### config.mk
export PLATFORM = asap7
export DESIGN_NAME = ejector_fifo
export DESIGN_NICKNAME = d
export VERILOG_FILES = /design/src/rtl/ejector_fifo_pkg.sv /design/src/rtl/ejector_fifo_onehot_mux.sv /design/src/rtl/ejector_fifo.sv
export SDC_FILE = /design/constraint.sdc
export NUM_CORES = 1
export LEC_CHECK = 0
export ABC_CLOCK_PERIOD_IN_PS = 330
export BUFFER_PORTS_ARGS = -buffer_cell BUFx4_ASAP7_75t_R
export CORE_AREA = 0.5 0.5 20.2 20.4
export CORNER = TC
export CTS_BUF_LIST = BUFx4_ASAP7_75t_R
export DETAILED_ROUTE_END_ITERATION = 7
export DIE_AREA = 0 0 20.7 20.9
export GPL_TIMING_DRIVEN = 0
export PLACE_DENSITY = 0.84
export SLEW_MARGIN = 20
export SYNTH_ARGS = -nofsm -noshare
export SYNTH_HDL_FRONTEND = slang
export SYNTH_SLANG_ARGS = --single-unit
### constraint.sdc
# times in ps, capacitances in fF
create_clock -name clk -period 330 [get_ports clk]
set_clock_uncertainty 5 [all_clocks]
set_input_delay 16.5 -clock clk [delete_from_list [all_inputs] [get_ports clk]]
set_output_delay 16.5 -clock clk [all_outputs]
set_load 0.5 [all_outputs]
### src/rtl/ejector_fifo_pkg.sv
// ejector_fifo_pkg: shared defaults and helpers for the local ejection path.
// The one-hot/popcount check is also used by the port allocator.
package ejector_fifo_pkg;

    localparam int WIDTH_PORT_DEF  = 64;
    localparam int NUM_CHANNEL_DEF = 5;
    localparam int MAX_VEC_W       = 32;

    // Result of classifying a request vector.
    typedef struct packed {
        logic multi;   // two or more bits set
        logic one;     // exactly one bit set
    } onehot_t;

    // Ceiling log2, usable in constant expressions (log2_ceil(1) = 0).
    function automatic int unsigned log2_ceil(input int unsigned n);
        int unsigned r;
        r = 0;
        for (int i = 0; i < 32; i++) begin
            if ((32'd1 << i) < n) begin
                r = i + 1;
            end else begin
                r = r;
            end
        end
        return r;
    endfunction

    // Classify a (zero-extended) vector as empty, one-hot or multi-hot.
    // v & (v - 1) clears the lowest set bit; anything left means >= 2 bits.
    function automatic onehot_t onehot_check(input logic [MAX_VEC_W-1:0] vec);
        onehot_t res;
        res.multi = ((vec & (vec - 32'd1)) != 32'd0);
        res.one   = (vec != 32'd0) && !res.multi;
        return res;
    endfunction

endpackage

### src/rtl/ejector_fifo_onehot_mux.sv
// ejector_fifo_onehot_mux: combinational AND-OR select of one flit by a
// one-hot vector. The flit output is only meaningful when o_cand_valid is 1.
module ejector_fifo_onehot_mux
    import ejector_fifo_pkg::*;
#(
    parameter int WIDTH_PORT  = WIDTH_PORT_DEF,
    parameter int NUM_CHANNEL = NUM_CHANNEL_DEF
) (
    input  logic [NUM_CHANNEL*WIDTH_PORT-1:0] i_flit_in,
    input  logic [NUM_CHANNEL-1:0]            i_vector,
    output logic [WIDTH_PORT-1:0]             o_flit,
    output logic                              o_cand_valid,
    output logic                              o_multi_hot
);

    onehot_t w_class;

    // Classify the request vector.
    always_comb begin
        w_class      = onehot_check(MAX_VEC_W'(i_vector));
        o_cand_valid = w_class.one;
        o_multi_hot  = w_class.multi;
    end

    // AND-OR mux: each channel contributes only when its vector bit is set.
    always_comb begin
        o_flit = '0;
        for (int i = 0; i < NUM_CHANNEL; i++) begin
            o_flit = o_flit | (i_flit_in[i*WIDTH_PORT +: WIDTH_PORT] & {WIDTH_PORT{i_vector[i]}});
        end
    end

endmodule

### src/rtl/ejector_fifo.sv
// ejector_fifo: selects the ejecting flit from NUM_CHANNEL inputs and queues
// it in a DEPTH-entry first-word-fall-through buffer towards the local PE.
// Optional macro EJECT_BYPASS_EN: an empty buffer with local_ready high hands
// a valid candidate straight to local_flit in the same cycle.
module ejector_fifo
    import ejector_fifo_pkg::*;
#(
    parameter int WIDTH_PORT  = WIDTH_PORT_DEF,
    parameter int NUM_CHANNEL = NUM_CHANNEL_DEF,
    parameter int DEPTH       = 4
) (
    input  logic                              clk,
    input  logic                              reset,
    input  logic [NUM_CHANNEL*WIDTH_PORT-1:0] flit_in,
    input  logic [NUM_CHANNEL-1:0]            local_vector,
    output logic                              eject_ready,
    output logic [WIDTH_PORT-1:0]             local_flit,
    output logic                              local_valid,
    input  logic                              local_ready,
    output logic [$clog2(DEPTH+1)-1:0]        occupancy,
    output logic                              err_multi,
    output logic                              err_overflow
);

    localparam int PTR_W = log2_ceil(DEPTH);
    localparam int OCC_W = log2_ceil(DEPTH + 1);

    logic [WIDTH_PORT-1:0] r_mem [DEPTH];
    logic [PTR_W-1:0]      r_wr_ptr;
    logic [PTR_W-1:0]      r_rd_ptr;
    logic [OCC_W-1:0]      r_occ;
    logic                  r_err_multi;
    logic                  r_err_overflow;

    logic [WIDTH_PORT-1:0] w_cand_flit;
    logic                  w_cand_valid;
    logic                  w_multi_hot;
    logic                  w_buf_valid;
    logic                  w_ready;
    logic                  w_bypass;
    logic                  w_push;
    logic                  w_pop;
    logic                  w_overflow_hit;

    ejector_fifo_onehot_mux #(
        .WIDTH_PORT  (WIDTH_PORT),
        .NUM_CHANNEL (NUM_CHANNEL)
    ) u_mux (
        .i_flit_in    (flit_in),
        .i_vector     (local_vector),
        .o_flit       (w_cand_flit),
        .o_cand_valid (w_cand_valid),
        .o_multi_hot  (w_multi_hot)
    );

    // Handshake decode; readiness comes only from registered occupancy, so a
    // same-cycle pop never rescues a push into a full buffer.
    always_comb begin
        w_buf_valid = (r_occ != OCC_W'(0));
        w_ready     = (r_occ != OCC_W'(DEPTH));
`ifdef EJECT_BYPASS_EN
        w_bypass    = !w_buf_valid && w_cand_valid && local_ready;
`else
        w_bypass    = 1'b0;
`endif
        w_push         = w_cand_valid && w_ready && !w_bypass;
        w_pop          = w_buf_valid && local_ready;
        w_overflow_hit = w_cand_valid && !w_ready;
    end

    // Output drive: bypassed candidate, else head of queue, else zero.
    always_comb begin
        eject_ready  = w_ready;
        occupancy    = r_occ;
        err_multi    = r_err_multi;
        err_overflow = r_err_overflow;
        if (w_bypass) begin
            local_valid = 1'b1;
            local_flit  = w_cand_flit;
        end else if (w_buf_valid) begin
            local_valid = 1'b1;
            local_flit  = r_mem[r_rd_ptr];
        end else begin
            local_valid = 1'b0;
            local_flit  = '0;
        end
    end

    // Buffer storage write; contents are deliberately not reset.
    always_ff @(posedge clk) begin
        if (w_push && !reset) begin
            r_mem[r_wr_ptr] <= w_cand_flit;
        end
    end

    // Pointers, occupancy and sticky error flags.
    always_ff @(posedge clk) begin
        if (reset) begin
            r_wr_ptr       <= '0;
            r_rd_ptr       <= '0;
            r_occ          <= '0;
            r_err_multi    <= 1'b0;
            r_err_overflow <= 1'b0;
        end else begin
            if (w_push) begin
                r_wr_ptr <= r_wr_ptr + PTR_W'(1);
            end
            if (w_pop) begin
                r_rd_ptr <= r_rd_ptr + PTR_W'(1);
            end
            case ({w_push, w_pop})
                2'b10:   r_occ <= r_occ + OCC_W'(1);
                2'b01:   r_occ <= r_occ - OCC_W'(1);
                default: r_occ <= r_occ;
            endcase
            if (w_multi_hot) begin
                r_err_multi <= 1'b1;
            end
            if (w_overflow_hit) begin
                r_err_overflow <= 1'b1;
            end
        end
    end

endmodule

# == Yosys cells after proc, flatten, opt, wreduce, memory -nomap -nowiden ==
# Memory sizes are Yosys's and may differ from the RTL's. A register that Yosys moved wholly into a read port is not among the register bits.
# Cells that the tools add are included.
# totals
word_cells,43
mem_bits_rw,256
mem_count,1
out_inout_bits,71
rom_bits,0
input_bits,328
latch_bits,0
regBits,9
# op_classes
bitwise,10
order_cmp,0
div_mod_pow,0
mux,7
shifts,0
addsub,5
n_reduce_logical,12
multipliers,0
eq_ne,3
# memory_table
name,words,word_bits,read_ports,rd_ports_with_merged_regs,write_ports,line_no,source
r_mem,4,64,1,1,1,ejector_fifo.sv:28,logic [WIDTH_PORT-1:0] r_mem [DEPTH];
# ops
op,count
64-bit bitwise AND,5
64-bit OR,4
64-bit 2-to-1 mux,1
5-bit by 32-bit bitwise AND with 32-bit output,1
32-bit nonzero test,1
3-bit one-hot mux with 2 select lines,1
"5-bit by 1-bit subtractor with 6-bit output, second input constant",1
1-bit logical AND,5
5-bit nonzero test,1
"2-bit by 1-bit adder with 2-bit output, second input constant",2
2-bit 2-to-1 mux,2
"3-bit by 1-bit adder with 3-bit output, second input constant",1
1-bit logical NOT,3
1-bit 2-to-1 mux,3
"3-bit inequality test, second input constant",1
3-bit nonzero test,1
"3-bit by 1-bit subtractor with 3-bit output, second input constant",1
"2-bit by 1-bit equality test with 1-bit output, second input constant",1
"2-bit equality test, second input constant",1
2-bit nonzero test,1

# == Logic depth before layout (Yosys ltp) ==
# Gate-level depths: netlist of the first run.
# logic_depth
depth_word,9
depth_mapped,8

# == Modules after synthesis ==
# Synthesis of the first run repeated with hierarchy kept, for this count alone.
# unflattened
hier_cells,1585
area_unflattened_um2,210.754
# modules_own_cells
mod,cells_each,area_per_inst_um2,instances
ejector_fifo,1407,185.079,1
ejector_fifo_onehot_mux,178,25.675,1

# == Least setup slack after synthesis of the first run ==
# No wires, ideal clock.
# synth_timing
path_type,register -> register
start,register r_occ[0] (netlist: occupancy[0])
end,memory r_mem[1][13] (netlist bit)
n_path_buf,3
path_stages_with_launch,9
required_ps,304.1
slack_ps,49.6
t_arrival_ps,254.5
period_less_slack_ps,280.4
path_cell_list,DFFHQNx1 > BUFx2 > AND2x2 > AOI22x1 > OA31x2 > NAND2x1 > BUFx2 > BUFx3 > AOI21x1
# synth_between
elab_chain_cells,5
# synth_rtl
item,line_no,source
from (decl),ejector_fifo.sv:31,logic [OCC_W-1:0] r_occ;
from (signal assigned),ejector_fifo.sv:112,2'b10: r_occ <= r_occ + OCC_W'(1);
from (signal assigned),ejector_fifo.sv:113,2'b01: r_occ <= r_occ - OCC_W'(1);
from (signal assigned),ejector_fifo.sv:114,default: r_occ <= r_occ;
3-bit inequality test,ejector_fifo.sv:60,w_ready = (r_occ != OCC_W'(DEPTH));
1-bit logical AND,ejector_fifo.sv:66,w_push = w_cand_valid && w_ready && !w_bypass;
1-bit logical AND,ejector_fifo.sv:91,if (w_push && !reset) begin
1-bit 2-to-1 mux,ejector_fifo.sv:91,
1-bit 2-to-1 mux (not written as such),ejector_fifo.sv:92,r_mem[r_wr_ptr] <= w_cand_flit;
to (decl),ejector_fifo.sv:28,
# No other way between the ends.

==> run summary, run 1 <==
Reg area: 77.9 sq um
R2R setup slack: 7 ps
CTS Buf Count: 47
FILL cells: 1615
RSZ-0062 raised after global routing: true
Post-synthesis simple-gate area fraction: 0.119
Mapped Area: 215 sq um
Worst setup SP type: flip-flop
DRT iter0 DRCs: 332
Routing usage on M4: 0.0608
WL final: 6660 um
CTS tree: built
CP max FO: 10
Post-synthesis async set-or-reset flop share: 0
M3 wire len: 3450 um
Failing checks: negative setup slack
Avg Inst Size Synth: 0.135 sq um
Max VDD drop: 0.00423 V
Clk slew on worst S/H paths: 19 ps
Peak-usage layer in the global routing report: M3
Wire length per cell: 2.52 um
ANT cells: 0
Worst setup margin: -21.3 ps
Dominant combinational cell family by area after synthesis: compound AO/OA/AOI/OAI gates
GR Util M2: 0.372
Pre-CTS WS: 15.8 ps
Final ANT Viol Nets: 0
Minimum hold slack: 3.58 ps
Max-cap viol count: 0
Core region area: 387 sq um
Yosys Warn Count: 1
M3 Use GR: 0.395
CP Data Arrival Time: 330 ps
Rel. slew slack: 0.763
Number of remaining DRC errors: 0
Hold path endpoint: r_mem[2][17]
Power density over cell area: 11100 nW/um^2
Worst hold-check path type: in2reg
R2r startpoint: occupancy[2]
Non-Filler Instances: 2648
Status: finished with violations
CP Data Required Time: 309 ps
Root buf cell: BUFx4
Hold_sp: flit_in[81]
Final min period: 351 ps
Die W: 20.7 um
XOR/XNOR share of the synthesized area: 0.00224
Worst slew pin tran: 75.8 ps
Post-DP HPWL: 4330 um
Total Power: 0.00337 W
Total track usage: 0.181
Clock Latency Late Sink: 100 ps
Wl on M2: 2060 um
Worst Path Class, Setup: reg2out
Vias in the first global route: 19400
Starting Density: 0.554
Port-buffer cells: 394
Post-synthesis adder-cell area fraction: 0.000611
Setup crit end kind: primary output
Final Hold Vio Count: 0
First-pass GRT wire length: 9980 um
Syn_nets: 1922
Row cnt: 73
Pre-antenna DRT Iters: 4
Multi-input gate area: 118 sq um
Clk sink count: 267
R2R cell count: 6
# nets final: 2799
Final period util: 1.06
Count of cell types in the netlist: 33
Util after Layout: 0.782
Hold depth: 6
R2R Path End: r_mem[2][18]
Slew Viols, Final: 0
#FFs+latches synth: 267
DIE AREA: 433 sq um
Chip Height: 20.9 um
Peak Freq: 2850 MHz
Sequential area share after synthesis: 0.363
Compound-Gate Fraction of Synth Area: 0.426
# setup viols final: 64
Grt ovf: 0
Detailed-route via count: 20700
Prevailing post-synth register cell: DFFHQNx1
Routability congestion estimate: 0.576
Largest net degree at the start of global routing: 13
Post-Syn Instances: 1594
Mean number of vias per cell: 7.80
M4 WL: 881 um
I/O pins: 399
Share of layout cells above drive strength 1: 0.596
Max clock buf depth: 3
Area grow syn2layout: 41.2%
Pleak: 294 nW
H-Tree Depth: 2
Placed cell count: 2134
-- worst max path at each step --
stage	from	end	slack, ps
finish	flip-flop	local_flit[15]	-21
global route	flip-flop	local_flit[15]	-32
CTS	flip-flop	local_flit[59]	-18
detailed placement	occupancy[2]	r_mem[2][11]	16
global placement	occupancy[1]	r_mem[1][59]	17
floorplan	occupancy[0]	r_mem[1][13]	50
-- flip-flops by register name, summed over array words and instances (netlist names), named ones only --
register	flops
r_wr_ptr	2
err_overflow	1
r_rd_ptr	2
err_multi	1
occupancy	3
r_mem	256
-- cells in the final DEF (no fill, tap or decap), types with 15 or more instances in the layout --
master	count
AOI21x1	258
NAND2x1	133
BUFx3	46
BUFx4	462
AO222x2	64
BUFx2	520
OA211x2	128
DFFHQNx1	266
AND3x1	134
BUFx12f	15
INVx1	138
OA21x2	197
AOI221x1	65
-- power by group --
group          leakage, nW  internal [W]  switching (W)
clock                 8.87      0.000381       0.000355
sequential            58.6       0.00132       0.000156
combinational          226      0.000695       0.000463
-- worst max-delay path, cell delays in order (launching register included) --
cell	delay (ps)
DFFHQNx1	55
BUFx6f	25
BUFx12f	22
BUFx12f	23
NAND2x1	11
OA211x2	36
OA21x2	25
BUFx4	25
-- routing by layer --
layer | vias up | share of wire
M3 | 1807 | 0.52
M7 | - | 0
M2 | 10900 | 0.31
M4 | 337 | 0.13
M6 | 0 | 0
M5 | 0 | 0.040
M1 | 7585 | -
-- what timing repair did --
| action | in CTS | in global routing |
|---|---|---|
| hold buffers | 410 | 11 |
| cloned | 3 | 1 |
| hold endpoints to repair | 267 | 16 |
| setup buffers | 3 | 6 |
| endpoints found under the setup margin | 65 | 282 |
| pin swaps | 0 | 3 |
| resized for setup | 105 | 22 |
-- Yosys cell counts (3+ instances only) --
cell type,count,share of area
NOR2x1,3,0.0012
AOI221x1,65,0.062
OR3x1,5,0.0020
AOI21x1,258,0.14
AND3x1,134,0.055
OR2x2,4,0.0016
XNOR2x2,3,0.0022
BUFx2,142,0.048
AO222x2,64,0.052
BUFx3,26,0.011
NAND2x1,134,0.055
INVx1,140,0.029
DFFHQNx1,267,0.36
OA211x2,128,0.070
AND2x2,3,0.0012
OA21x2,197,0.094
-- cell type report --
| type | instances | area share |
|---|---|---|
| multi-input combinational | 1017 | 0.389 |
| sequential | 267 | 0.257 |
| timing repair buffer | 828 | 0.239 |
| buffer | 170 | 0.0546 |
| clock buffer | 70 | 0.0236 |
| inverter | 140 | 0.0204 |
| tap | 146 | 0.0140 |
| clock inverter | 10 | 0.00192 |
-- logic make-up after synthesis --
group | count (synthesis)
compound gates | 724
buf+inv | 310
simple gates | 289
flops | 267
xor+xnor | 3
fa+ha+maj | 1
-- through the flow --
step | TNS (ps) | instance area [sq um]
final | -1020 | 303
after floorplan | 0 | 215
after global routing | -1833 | 303
after global placement | 0 | 259
after detailed placement | 0 | 259
after CTS | -988 | 301
No activity file was read; power rests on OpenSTA's default activity.
==> inputs of run 2 (changes only) <==
RECOVER_POWER = 100   (was not set)
==> run summary, run 2 (synthesized netlist as in run 1, its figures left out) <==
Status: finished with violations
Failing checks: negative setup slack
Root buf cell: BUFx4
Final Hold Vio Count: 0
Routability congestion estimate: 0.576
Hold depth: 6
Worst Path Class, Setup: reg2out
Final min period: 352 ps
Worst slew pin tran: 79.5 ps
Mean number of vias per cell: 7.76
RSZ-0062 raised after global routing: true
Pre-antenna DRT Iters: 6
M3 wire len: 3460 um
Wl on M2: 2060 um
R2R cell count: 7
Starting Density: 0.554
Worst setup margin: -22.4 ps
First-pass GRT wire length: 9980 um
Peak Freq: 2840 MHz
Port-buffer cells: 394
Multi-input gate area: 118 sq um
Leading cell type in the layout, fill and taps excluded: BUFx2
# setup viols final: 194
Worst setup SP type: flip-flop
Final ANT Viol Nets: 0
# nets final: 2799
Final instance area: 303 sq um
Slew Viols, Final: 0
R2r startpoint: occupancy[2]
Clock Latency Late Sink: 100 ps
Crit path cell chain: BUFx6f > BUFx12f > BUFx12f > NAND2x1 > OA211x2 > OA21x2 > BUFx4
Pre-CTS WS: 15.8 ps
R2R setup slack: -19 ps
CP max FO: 10
Max VDD drop: 0.00423 V
Rel. slew slack: 0.752
Grt ovf: 0
CP Data Arrival Time: 331 ps
Placed Instance Area: 259 sq um
Max-cap viol count: 0
CTS Buf Count: 47
Detailed-route via count: 20500
Clk slew on worst S/H paths: 18 ps
M4 WL: 872 um
Largest net degree at the start of global routing: 13
Core region area: 387 sq um
Share of layout cells above drive strength 1: 0.595
Max clock buf depth: 3
Pleak: 293 nW
H-Tree Depth: 2
R2R Path End: r_mem[2][18]
Final period util: 1.07
Top sig layer: M5
CP Data Required Time: 309 ps
Vias in the first global route: 19400
Minimum hold slack: 3.19 ps
Area grow syn2layout: 41.1%
Top reg by flops: r_mem
Clk sink count: 267
CP delay by family, top: buffers and inverters
Setup crit end kind: primary output
Worst hold-check path type: in2reg
DRT iter0 DRCs: 391
WL final: 6660 um
Chip Height: 20.9 um
Row cnt: 73
Die W: 20.7 um
Post-DP HPWL: 4330 um
DIE AREA: 433 sq um
Cell mode on critical path: BUFx12f
Bufs and invs on worst path: 4
Power density over cell area: 11100 nW/um^2
ANT cells: 0
FILL cells: 1622
Commonest cells after routing, fill and taps aside: BUFx2 (530), BUFx4 (462), DFFHQNx1 (266), AOI21x1 (258), OA21x2 (197)
Hold path endpoint: r_mem[3][17]
CTS tree: built
Slowest CP cell: DFFHQNx1
Max FFs per register: 256
Wire length per cell: 2.51 um
Hold_sp: flit_in[81]
I/O pins: 399
Number of remaining DRC errors: 0
Reg area: 77.9 sq um
Util after Layout: 0.781
CP peak stage delay: 55 ps
Total track usage: 0.181
run 2: changes by cell type in the layout (fill, tap and decap cells not counted):
cell	change
BUFx6f	-2
INVx2	-1
BUFx3	-8
BUFx2	+10
INVx1	+1
run 2: timing repair:
item / 4_1_cts / 5_1_grt
endpoints found under the setup margin: 65 / 282
resized for setup: 105 / 22
setup buffers: 3 / 6
hold buffers: 410 / 11
pin swaps: 0 / 3
gates cloned: 3 / 1
hold endpoints to repair: 267 / 16
run 2: per-stage QoR:
stage               total power, W  setup TNS (ps)  cells
floorplan                  0.00221               0   1594
global placement           0.00251               0   2134
detailed placement         0.00253               0   2134
CTS                        0.00334            -988   2630
global route               0.00345           -4027   2648
finish                     0.00337           -2116   2648
run 2: cell type report:
type / instances / share of cell area
clock buffers: 70 / 0.0236
clock inverters: 10 / 0.00193
flip-flops and latches: 267 / 0.257
inverters: 140 / 0.0203
well taps: 146 / 0.0141
plain buffers: 170 / 0.0541
multi-input cells: 1017 / 0.389
repair buffers: 828 / 0.239
run 2: report_power, final:
group | switching (W) | leakage [nW] | total (W) | internal (W)
clock | 0.000354 | 8.87 | 0.000736 | 0.000381
sequential | 0.000156 | 58.6 | 0.00148 | 0.00132
combinational | 0.000463 | 226 | 0.00116 | 0.000694
total | 0.000973 | 293 | 0.00337 | 0.00239
run 2: worst reg2reg max path, stage delays in order, from the launching register on:
cell,delay (ps)
DFFHQNx1,69
INVx1,38
AO32x1,38
AO31x2,48
BUFx2,58
BUFx3,40
OA21x2,32
AOI21x1,10
run 2: how the worst max path moves through the flow:
stage | from | end | cells after the start
6_report | flip-flop | local_flit[15] | 7
5_1_grt | flip-flop | local_flit[15] | 7
4_1_cts | flip-flop | local_flit[59] | 7
3_5_place_dp | occupancy[2] | r_mem[2][11] | 6
3_3_place_gp | occupancy[1] | r_mem[1][59] | 7
2_1_floorplan | occupancy[0] | r_mem[1][13] | 8
run 2: metal layers:
layer	vias up	track usage
M5	0	0.0473
M4	332	0.0608
M3	1733	0.395
M7	-	0
M1	7585	-
M6	0	0
M2	10900	0.372
==> inputs of run 3 (changes only) <==
ABC_CLOCK_PERIOD_IN_PS = 310   (was 330)
CORE_AREA = 0.5 0.5 21.2 21.4   (was 0.5 0.5 20.2 20.4)
DIE_AREA = 0 0 21.7 21.9   (was 0 0 20.7 20.9)
PLACE_DENSITY = 0.8   (was 0.84)
clock period = 310 ps   (was 330 ps; I/O delays follow)
==> run summary, run 3 (synthesized netlist as in run 1, its figures left out) <==
Status: finished with violations
Failing checks: negative setup slack
Worst setup SP type: flip-flop
R2r startpoint: occupancy[1]
Port-buffer cells: 394
Final Hold Vio Count: 0
H-Tree Depth: 2
Row cnt: 77
Worst setup margin: -46.6 ps
Peak Freq: 2800 MHz
Detailed-route via count: 21200
CP peak stage delay: 58 ps
Leading cell type in the layout, fill and taps excluded: BUFx2
Post-DP HPWL: 4540 um
Final ANT Viol Nets: 0
CP Data Required Time: 290 ps
Top reg by flops: r_mem
Max VDD drop: 0.00433 V
Power density over cell area: 11400 nW/um^2
Peak-usage layer in the global routing report: M2
Max FFs per register: 256
Minimum hold slack: 3.41 ps
Clk sink count: 267
Root buf cell: BUFx4
Share of layout cells above drive strength 1: 0.609
Grt ovf: 0
CP Data Arrival Time: 336 ps
Mean number of vias per cell: 7.81
Pleak: 332 nW
Core region area: 429 sq um
I/O pins: 399
CTS Buf Count: 46
Total track usage: 0.165
Routability congestion estimate: 0.566
Worst Path Class, Setup: reg2out
WL final: 7130 um
Max-cap viol count: 0
Clk slew on worst S/H paths: 21 ps
Max clock buf depth: 3
Area grow syn2layout: 49.3%
Wire length per cell: 2.63 um
Worst slew pin tran: 77.6 ps
CP max FO: 10
ANT cells: 0
# nets final: 2854
Slew Viols, Final: 0
Slowest CP cell: DFFHQNx1
# setup viols final: 299
Rel. slew slack: 0.757
M3 Use GR: 0.354
CTS tree: built
Number of remaining DRC errors: 0
Pre-CTS WS: -7.46 ps
DIE AREA: 475 sq um
Bufs and invs on worst path: 4
Commonest cells after routing, fill and taps aside: BUFx2 (500), BUFx4 (447), DFFHQNx1 (266), AOI21x1 (258), OA21x2 (197)
Cell mode on critical path: BUFx12f
Starting Density: 0.500
Die W: 21.7 um
RSZ-0062 raised after global routing: true
GR Util M2: 0.356
Crit path cell chain: BUFx6f > BUFx12f > BUFx12f > NAND2x1 > OA211x2 > OA21x2 > BUFx4
Routing usage on M4: 0.0498
Final period util: 1.15
Worst hold-check path type: in2reg
Pre-antenna DRT Iters: 4
Final min period: 357 ps
Chip Height: 21.9 um
Vias in the first global route: 19400
Clock Latency Late Sink: 100 ps
DRT iter0 DRCs: 369
Setup crit end kind: primary output
First-pass GRT wire length: 10100 um
Largest net degree at the start of global routing: 12
R2R setup slack: -23 ps
CP delay by family, top: buffers and inverters
Hold_sp: flit_in[85]
run 3: changes by cell type in the layout (fill, tap and decap cells not counted), sizes merged:
cell / change
NOR2: +1
INV: +8
NAND2: +1
BUF: +46
run 3: timing repair:
item	4_1_cts	5_1_grt
endpoints found under the hold margin	267	17
gates cloned	5	33
hold buffers	401	12
setup endpoints to repair	283	317
gates resized for setup	145	240
pin swaps	9	14
setup buffers	9	35
run 3: final cells by class:
cell class / instances / area [sq um]
multi-input cells: 1019 / 119
fillers: 1839 / 108
repair buffers: 884 / 83.4
flip-flops and latches: 267 / 77.9
plain buffers: 168 / 22.1
clock buffers: 62 / 6.33
inverters: 140 / 6.20
well taps: 154 / 4.49
clock inverters: 18 / 1.05
run 3: per-layer routing:
layer  routed length (um)  vias up
M1                      -     7699
M2                   2310    11300
M7                      0        -
M3                   3680     1882
M6                      0        2
M4                    886      348
M5                    256        2
run 3: report_power, final:
part	switching (W)	internal (W)	total [W]
Clock	0.000388	0.000367	0.000756
Combinational	0.000522	0.000814	0.00134
Sequential	0.000172	0.00140	0.00158
Total	0.00108	0.00259	0.00367
run 3: through the flow:
stage	utilization	cell area [sq um]	total power, W	std cells	TNS (ps)
final	0.747	320	0.00367	2712	-5253
after global routing	0.747	320	0.00376	2712	-6725
after CTS	0.704	302	0.00354	2637	-2183
after detailed placement	0.605	259	0.00270	2142	-728
after global placement	0.605	259	0.00268	2142	-219
after floorplan	-	215	0.00236	1594	0
run 3: path summary, 6_finish.rpt:
check | cells past startpoint | endpoint
max | 7 | local_flit[59]
min | 6 | r_mem[2][21]
max reg2reg | 11 | r_mem[1][43]
min reg2reg | 1 | r_mem[1][59]
run 3: tightest hold or removal path: stages:
cell	delay, ps
BUFx4	21
AO222x2	26
AOI221x1	8
BUFx2	17
BUFx2	22
AOI21x1	12
